$ cat src/rtl/id_ex_stage.sv
`default_nettype none
// ============================================================================
//  Module      : id_ex_stage
//  Description : ID/EX pipeline register with EX-side operand forwarding
//                (EX/MEM over MEM/WB over register file) and load-use
//                hazard detection driving a one-cycle ID/IF stall.
//  Revision    : 1.0  initial release
// ============================================================================
module id_ex_stage #(
  parameter int DATA_W = 32,
  parameter int REG_AW = 5,
  parameter int OP_W   = 4
) (
  input  logic              Clk,
  input  logic              Reset,
  input  logic              Id_valid,
  input  logic [DATA_W-1:0] Id_rs_val,
  input  logic [DATA_W-1:0] Id_rt_val,
  input  logic [DATA_W-1:0] Id_imm,
  input  logic [REG_AW-1:0] Id_rs,
  input  logic [REG_AW-1:0] Id_rt,
  input  logic [REG_AW-1:0] Id_rd,
  input  logic              Id_uses_rs,
  input  logic              Id_uses_rt,
  input  logic [OP_W-1:0]   Id_alu_op,
  input  logic              Id_alu_src,
  input  logic              Id_reg_write,
  input  logic              Id_mem_read,
  input  logic              Id_mem_write,
  input  logic              Ex_mem_reg_write,
  input  logic [REG_AW-1:0] Ex_mem_rd,
  input  logic [DATA_W-1:0] Ex_mem_result,
  input  logic              Mem_wb_reg_write,
  input  logic [REG_AW-1:0] Mem_wb_rd,
  input  logic [DATA_W-1:0] Mem_wb_result,
  input  logic              Mem_stall,
  input  logic              Flush,
  output logic [DATA_W-1:0] A_in,
  output logic [DATA_W-1:0] B_in,
  output logic [OP_W-1:0]   Alu_op,
  output logic [DATA_W-1:0] Ex_store_data,
  output logic [REG_AW-1:0] Ex_rd,
  output logic              Ex_valid,
  output logic              Ex_reg_write,
  output logic              Ex_mem_read,
  output logic              Ex_mem_write,
  output logic              Id_stall
);

  // Pipeline registers holding the instruction currently in EX.
  logic              r_valid;
  logic              r_reg_write;
  logic              r_mem_read;
  logic              r_mem_write;
  logic              r_alu_src;
  logic [OP_W-1:0]   r_alu_op;
  logic [DATA_W-1:0] r_rs_val;
  logic [DATA_W-1:0] r_rt_val;
  logic [DATA_W-1:0] r_imm;
  logic [REG_AW-1:0] r_rs;
  logic [REG_AW-1:0] r_rt;
  logic [REG_AW-1:0] r_rd;

  // Forwarded operand values.
  logic [DATA_W-1:0] w_fwd_rs;
  logic [DATA_W-1:0] w_fwd_rt;

  // Hazard terms.
  logic w_rs_hit;
  logic w_rt_hit;
  logic w_stall;

  // Load-use hazard: a load in EX whose destination is read by the
  // instruction in ID. The load result only exists after MEM, so ID must
  // wait one cycle; after the bubble the load sits in EX/MEM (then MEM/WB)
  // and ordinary forwarding supplies the value.
  always_comb begin
    w_rs_hit = Id_uses_rs && (Id_rs == r_rd);
    w_rt_hit = Id_uses_rt && (Id_rt == r_rd);
    w_stall  = !Reset && !Flush && r_valid && r_mem_read &&
               (r_rd != '0) && Id_valid && (w_rs_hit || w_rt_hit);
  end

  // Register update: reset > flush > hold > load-use bubble > load.
  // A flush wins over the hold so a killed instruction never lingers in EX.
  always_ff @(posedge Clk) begin
    if (Reset || Flush || (!Mem_stall && w_stall)) begin
      r_valid     <= 1'b0;
      r_reg_write <= 1'b0;
      r_mem_read  <= 1'b0;
      r_mem_write <= 1'b0;
      r_alu_src   <= 1'b0;
      r_alu_op    <= '0;
      r_rs_val    <= '0;
      r_rt_val    <= '0;
      r_imm       <= '0;
      r_rs        <= '0;
      r_rt        <= '0;
      r_rd        <= '0;
    end else if (!Mem_stall) begin
      r_valid     <= Id_valid;
      r_reg_write <= Id_reg_write && Id_valid;
      r_mem_read  <= Id_mem_read  && Id_valid;
      r_mem_write <= Id_mem_write && Id_valid;
      r_alu_src   <= Id_alu_src;
      r_alu_op    <= Id_alu_op;
      r_rs_val    <= Id_rs_val;
      r_rt_val    <= Id_rt_val;
      r_imm       <= Id_imm;
      r_rs        <= Id_rs;
      r_rt        <= Id_rt;
      r_rd        <= Id_rd;
    end
  end

  // Operand A forwarding: newest producer first; register 0 is never forwarded.
  always_comb begin
    w_fwd_rs = r_rs_val;
    if (r_rs != '0) begin
      if (Ex_mem_reg_write && (Ex_mem_rd == r_rs)) begin
        w_fwd_rs = Ex_mem_result;
      end else if (Mem_wb_reg_write && (Mem_wb_rd == r_rs)) begin
        w_fwd_rs = Mem_wb_result;
      end
    end
  end

  // Operand rt forwarding, shared by ALU operand B and store data.
  always_comb begin
    w_fwd_rt = r_rt_val;
    if (r_rt != '0) begin
      if (Ex_mem_reg_write && (Ex_mem_rd == r_rt)) begin
        w_fwd_rt = Ex_mem_result;
      end else if (Mem_wb_reg_write && (Mem_wb_rd == r_rt)) begin
        w_fwd_rt = Mem_wb_result;
      end
    end
  end

  // Output drive: ALU operands, store data and registered control.
  always_comb begin
    A_in          = w_fwd_rs;
    B_in          = r_alu_src ? r_imm : w_fwd_rt;
    Ex_store_data = w_fwd_rt;
    Alu_op        = r_alu_op;
    Ex_rd         = r_rd;
    Ex_valid      = r_valid;
    Ex_reg_write  = r_reg_write;
    Ex_mem_read   = r_mem_read;
    Ex_mem_write  = r_mem_write;
    Id_stall      = w_stall;
  end

endmodule
`default_nettype wire

$ cat config.mk
export PLATFORM = asap7
export DESIGN_NAME = id_ex_stage
export DESIGN_NICKNAME = d
export VERILOG_FILES = /design/src/rtl/id_ex_stage.sv
export SDC_FILE = /design/constraint.sdc
export NUM_CORES = 1
export LEC_CHECK = 0
export BUFFER_PORTS_ARGS = -buffer_cell BUFx2_ASAP7_75t_R
export CAP_MARGIN = 20
export CORE_ASPECT_RATIO = 0.6
export CORE_MARGIN = 1.5
export CORE_UTILIZATION = 25
export CORNER = BC
export CTS_CLUSTER_DIAMETER = 20
export DETAILED_ROUTE_END_ITERATION = 8
export MAX_ROUTING_LAYER = M5
export PLACE_DENSITY = 0.46
export SYNTH_ARGS = -nofsm -noshare
export SYNTH_HDL_FRONTEND = slang
export SYNTH_SLANG_ARGS = --single-unit
$ cat constraint.sdc
# times in ps, capacitances in fF
create_clock -name Clk -period 705 [get_ports Clk]
set_clock_uncertainty 20 [all_clocks]
set_input_delay 141 -clock Clk [delete_from_list [all_inputs] [get_ports Clk]]
set_output_delay 141 -clock Clk [all_outputs]
set_load 1 [all_outputs]
### Yosys cells after proc, flatten, opt, wreduce, memory -nomap -nowiden

Index checks and enable logic that the tools add are counted.

* register bits: 120
* input bits: 202
* output and inout bits: 110

* mux-type cells: 7
* eq/ne operators: 6
* reduce and logical (&&, ||, !) cells: 25

Operators with widths (number)
* $mux 32: 7
* $eq 5x5->1: 6
* $logic_and 1x1->1: 16
* $reduce_bool 5->1: 3
* $logic_not 1->1: 3
* $logic_or 1x1->1: 3

### Logic depth before layout (Yosys ltp)

Gate-level depths: netlist of the first run.

* depth in word-level cells: 9
* depth in mapped cells: 8
* depth with buffers taken out: 5

### Least setup slack after synthesis of the first run

No wires, ideal clock.

* kind: input port to output port
* start: input port Mem_wb_rd[2]
* end: output port B_in[10]
* setup slack: 256.8 ps
* cell stages on the path: 7
* buffers on the path: 2
* data arrival time: 287.2 ps
* data required time: 544.0 ps
* cells stage by stage: XNOR2x2 > AOI21x1 > AND4x2 > BUFx6f > OAI21x1 > BUFx6f > AO222x2

* word-level cells in the longest chain between the ends: 6

RTL lines
* from (decl): RTL line 34 `input logic [REG_AW-1:0] Mem_wb_rd,`
* $eq 5x5->1: RTL line 134 `end else if (Mem_wb_reg_write && (Mem_wb_rd == r_rt)) begin`
* $logic_and 1x1->1: RTL line 134
* $mux 32: RTL line 134
* $mux 32: RTL line 132 `if (Ex_mem_reg_write && (Ex_mem_rd == r_rt)) begin`
* $mux 32: RTL line 131 `if (r_rt != '0) begin`
* $mux 32: RTL line 143 `B_in = r_alu_src ? r_imm : w_fwd_rt;`
* to (decl): RTL line 39 `output logic [DATA_W-1:0] B_in,`

Every way passes these cells.

### Final worst setup path of the first run

* start: input port Ex_mem_rd[3]
* end: output port A_in[18]

* word-level cells in the longest chain between the ends: 4

RTL lines
* from (decl): RTL line 31 `input logic [REG_AW-1:0] Ex_mem_rd,`
* $eq 5x5->1: RTL line 120 `if (Ex_mem_reg_write && (Ex_mem_rd == r_rs)) begin`
* $logic_and 1x1->1: RTL line 120
* $mux 32: RTL line 120
* $mux 32: RTL line 119 `if (r_rs != '0) begin`
* to (decl): RTL line 38 `output logic [DATA_W-1:0] A_in,`

Every way passes these cells.

==> flow_metrics.tcl, run 1 <==
set metrics [dict create \
    r2r-end "r_rs_val[11]" \
    setup_violations 0 \
    netlist-cell-type-count 34 \
    min_from "Ex_reg_write" \
    postCtsSetupBuffers 0 \
    cp-startpoint "Ex_mem_rd[3]" \
    cts.clk_slew.worst_paths_ps 10 \
    grt_usage 0.1152 \
    port_buffers 311 \
    synth-xor-area-share 0.03656 \
    cp.arrival_ps 398 \
    whs_ps 24.52 \
    ys_seq_area_frac 0.3299 \
    clock.fmax_mhz 1790 \
    grt_pass1_vias 8770 \
    crit_chain "BUFx2 > XNOR2x2 > OR4x1 > OA22x2 > NOR2x2 > AOI21x1 > BUFx2" \
    drcViolationCount 0 \
    syn_inst 799 \
    dp_hpwl_mm 3.190 \
    p_int_uw 627.4 \
    clockPowerShare 0.533 \
    critPathMostFrequentCell "BUFx2" \
    critPathKind "input pin to primary output" \
    yosys.area_share.adder 0 \
    ys.flop_type "DFFHQNx1" \
    gp_congestion 0.6300 \
    syn_nets 1001 \
    synthSimpleGateAreaFrac 0.1024 \
    power.total_uw 845.0 \
    cap_violations 0 \
    rsz0062_at_grt "false" \
    clock_path_buffers 2 \
    synthDominantCellAreaShare 0.3299 \
    io-pin-count 312 \
    hold_viol 0 \
    num_rows 58 \
    cpMaxStageDelayCell "NOR2x2" \
    holdPathEnd "Ex_reg_write" \
    synth.ff_latch_count 120 \
    grt_pass1_wl_mm 5.926 \
    finalInstanceArea_um2 134.9 \
    dieArea_um2 560.9 \
    avgSynthCellArea_um2 0.1328 \
    cts_root_buffer "BUFx8" \
    synth-warning-count 1 \
    ys_top_cells_by_area "DFFHQNx1, AO32x1, AO31x2, AO222x2, INVx1" \
    syn2layout_area_growth_pct 27.16 \
    vias 9688 \
    synth_compound_gate_area_share 0.4099 \
    cts_tree "done" \
    finalSetupTns_ps 0 \
    antenna_cells 0 \
    required_ps 544 \
    crit_path_max_fanout 33 \
    postLayoutCoreUtil 0.3242 \
    synth_largest_area_cell "DFFHQNx1" \
    grt_overflow 0 \
    netlist_area_um2 106.1 \
    powerDensity_nw_per_um2 6265 \
    final_max_slew_viol_count 0 \
    power_switching_uw 217.6 \
    slew_headroom 0.1992 \
    r2r_setup_slack_ps 347 \
    async_reset_ff_frac 0 \
    cts.sinks 120 \
    drt_iter0_markers 342 \
    status "completed" \
    fin_nets 1254 \
    initial_core_util 0.2549 \
    setup.worst_path.start_class "input pin" \
    grt_max_degree 81 \
    wl_per_cell_um 3.521 \
    tightest_slew_ps 256.2 \
    die_w_um 29.59 \
    fin_crit_sh 0.7925 \
    cts_resized 0 \
    leakage_nw 84.52 \
    vias_per_cell 8.007 \
    hp-class "flop to flop" \
    synth_comb_area_leader "compound AO/OA/AOI/OAI gates" \
    sequentialPowerShare 0.323 \
    cts_hold_buf 0 \
    fillers 2010 \
    layout-drive-gt1-share 0.4878 \
    clock_latency_ps 61 \
    core_um2 416.1 \
    die_y_um 18.96 \
    routed_wl_mm 4.260 \
    cts_buffers 17 \
    power.share.combinational 0.144 \
    r2r-start "Ex_rd[3]" \
    switching_share 0.2575 \
    hold_path_depth 2 \
    htreeDepth 4 \
    reg2regPathDepth 6 \
    postRouteAntennaNets 0 \
    setup.worst_path.end_class "primary output" \
    max_stage_delay_ps 75 \
    fin_crit_ps 558.7 \
    ir_drop_mv 2.317 \
    postPlaceCellArea_um2 126.7 \
    firstDrtPassIters 4 \
]
==> per-layer routing <==
layer	wire length, um	up-vias	GRT usage
M3	1673	685	0.1410
M4	441	226	0.04342
M7	0	-	-
M2	1761	5259	0.2079
M5	385	0	0.04983
M1	-	3518	-
M6	0	0	-
==> cells by family after synthesis <==
family,count (synthesis)
compound gates,324
xor+xnor,24
buf+inv,212
flops,120
simple gates,119
==> flip-flops by register name, indices dropped and copies added (netlist names) <==
name	flops
r_rs_val	32
Ex_rd	5
Ex_valid	1
Ex_mem_read	1
Ex_reg_write	1
r_rt_val	32
Alu_op	4
r_imm	32
r_rt	5
r_rs	5
Ex_mem_write	1
r_alu_src	1
==> how the worst max path moves through the flow <==
stage / to / cells after the start / slack (ps)
detailed placement: A_in[18] / 7 / 149
finish: A_in[18] / 7 / 146
global placement: A_in[17] / 7 / 148
global route: A_in[20] / 7 / 139
CTS: A_in[18] / 7 / 149
floorplan: B_in[10] / 7 / 257
==> power groups by stage <==
stage / Sequential [mW] / Clock [mW] / Combinational, mW
finish: 0.273 / 0.451 / 0.121
global route: 0.273 / 0.467 / 0.127
CTS: 0.273 / 0.459 / 0.122
detailed placement: 0.280 / 0 / 0.122
global placement: 0.280 / 0 / 0.122
floorplan: 0.279 / 0 / 0.0745
==> worst max-delay path: cells and delay by family <==
kind	cells	cell delay (ps)
buf+inv	2	34
xor+xnor	1	25
compound gates	2	70
simple gates	2	105
==> placed cells by master, fill, tap and decap left out, types with 4 or more instances in the layout <==
cell type / netlist / routed
AND3x1: 33 / 33
AO222x2: 32 / 32
DFFHQNx1: 120 / 120
OAI21x1: 35 / 35
INVx1: 122 / 122
AOI21x1: 33 / 33
BUFx16f: 0 / 16
BUFx3: 7 / 12
XOR2x2: 13 / 13
XNOR2x2: 9 / 9
AO31x2: 32 / 32
OR3x1: 32 / 32
AO32x1: 120 / 120
AO22x1: 32 / 32
INVx5: 0 / 4
AND2x2: 37 / 37
BUFx2: 70 / 311
OA21x2: 32 / 32
==> synthesized netlist by cell type (7+ instances only) <==
library cell  instances
INVx1               122
AO32x1              120
DFFHQNx1            120
BUFx2                70
AND2x2               37
OAI21x1              35
AND3x1               33
AOI21x1              33
AO222x2              32
AO22x1               32
AO31x2               32
OA21x2               32
OR3x1                32
XOR2x2               13
BUFx6f               10
XNOR2x2               9
BUFx3                 7
==> stage by stage <==
step | instances | setup slack (ps)
after floorplan | 799 | 256.8
after global placement | 1179 | 147.8
after detailed placement | 1179 | 148.5
after CTS | 1210 | 149.5
after global routing | 1210 | 138.9
final | 1210 | 146.3
==> cell type report <==
cell class | instances | area (um^2) | area share
clock inverter | 9 | 1.064 | 0.007891
inverter | 122 | 5.336 | 0.03956
multi-input combinational | 467 | 58.28 | 0.4321
tap | 146 | 4.257 | 0.03156
sequential | 120 | 34.99 | 0.2594
timing repair buffer | 324 | 23.87 | 0.1770
clock buffer | 22 | 7.086 | 0.05253
No activity file was read; power rests on OpenSTA's default activity.
==> run 2, diff against run 1 <==
- PLACE_DENSITY: 0.46 -> 0.48
- clock period: 705 -> 497 ps (I/O delays scaled with it)
==> flow_metrics.tcl, run 2 (same netlist as run 1, synthesis figures left out) <==
set metrics [dict create \
    status "completed" \
    final_max_slew_viol_count 0 \
    cts.clk_slew.worst_paths_ps 11 \
    final_cell_mix "BUFx2, INVx1, DFFHQNx1, AO32x1, AND2x2" \
    htreeDepth 4 \
    finalSetupTns_ps 0 \
    vias_per_cell 7.906 \
    cts_resized 0 \
    num_rows 58 \
    cap_violations 0 \
    ir_drop_mv 3.782 \
    fin_crit_ps 434.7 \
    die_y_um 18.96 \
    cts_hold_buf 0 \
    postRouteAntennaNets 0 \
    grt_pass1_vias 8662 \
    reg.largest.list "r_imm x32, r_rs_val x32, r_rt_val x32" \
    required_ps 378 \
    grt_pass1_wl_mm 5.881 \
    cts_buffers 17 \
    port_buffers 311 \
    syn2layout_area_growth_pct 28.03 \
    power.total_mw 1.185 \
    slew_headroom 0.1943 \
    gp_congestion 0.6603 \
    vias 9614 \
    hp-class "flop to flop" \
    clock.fmax_mhz 2300 \
    layout-drive-gt1-share 0.4907 \
    powerDensity_nw_per_um2 8727 \
    hold_viol 0 \
    drcViolationCount 0 \
    critPathKind "flop to primary output" \
    setup_ws_ps 62.31 \
    clock_latency_ps 62 \
    antenna_cells 0 \
    fin_nets 1259 \
    place_ws_ps 74.73 \
    die_w_um 29.59 \
    firstDrtPassIters 4 \
    dp_hpwl_mm 3.139 \
    fin_crit_sh 0.8746 \
    leakage_nw 85.62 \
    grt_overflow 0 \
    tightest_slew_ps 257.8 \
    fillers 1989 \
    io-pin-count 312 \
    cp.arrival_ps 315 \
    cts_root_buffer "BUFx8" \
    setup.worst_path.start_class "flop" \
    postCtsSetupBuffers 0 \
    clock_path_buffers 2 \
    rsz0062_at_grt "false" \
    crit_path_max_fanout 64 \
    final_common_cell "BUFx2" \
    cts.sinks 120 \
    routed_wl_mm 4.208 \
    initial_core_util 0.2549 \
    cts_tree "done" \
    wl_per_cell_um 3.461 \
    grt_max_degree 120 \
    setup.worst_path.end_class "primary output" \
    grt_usage 0.1141 \
    dieArea_um2 560.9 \
    core_um2 416.1 \
    drt_iter0_markers 191 \
    setup_violations 0 \
]
[run 2: changes by cell type in the layout (fill, tap and decap cells not counted), sizes merged]
cell,change
INV,-2
CKINVDC,+1
BUF,+7
[run 2: path summary, 6_finish.rpt]
kind / start / end / slack (ps) / depth (start not counted)
worst max register to register: Ex_rd[4] / r_imm[8] / 204 / 6
worst min register to register: Ex_reg_write / Ex_reg_write / 24 / 2
worst max-delay path: r_rt[0] / B_in[14] / 62 / 7
worst min-delay path: Ex_reg_write / Ex_reg_write / 24 / 2
[run 2: layer usage]
metal	up-vias	track usage	routed length, um
M1	3530	-	-
M2	5129	0.2061	1740
M3	728	0.1372	1629
M4	227	0.04817	476
M5	0	0.04685	360
M6	0	-	0
M7	-	-	0
[run 2: critical path: stages, from the launching register on]
cell,delay [ps]
DFFHQNx1,50
XOR2x1,19
OA211x2,20
AND4x2,42
OAI21x1,13
BUFx6f,27
AO222x2,44
BUFx2,15
[run 2: stage by stage]
step | instances | util | hold WS [ps] | area, um^2
after floorplan | 799 | - | 24.90 | 106.1
after global placement | 1184 | 0.3066 | 23.33 | 127.6
after detailed placement | 1184 | 0.3066 | 23.68 | 127.6
after CTS | 1216 | 0.3264 | 22.67 | 135.8
after global routing | 1216 | 0.3264 | 25.00 | 135.8
final | 1216 | 0.3264 | 24.21 | 135.8
[run 2: where the power goes]
part	switching [mW]	total [mW]	internal, mW
Clock	0.209	0.625	0.416
Combinational	0.0899	0.174	0.0836
Sequential	0.00651	0.387	0.380
[run 2: final cells by class]
class / count / area [um^2] / share of cell area
sequential: 120 / 34.99 / 0.2577
multi-input combinational: 467 / 58.28 / 0.4291
inverter: 122 / 5.336 / 0.03930
clock inverter: 8 / 1.239 / 0.009126
tap: 146 / 4.257 / 0.03135
clock buffer: 24 / 6.984 / 0.05143
timing repair buffer: 329 / 24.71 / 0.1820
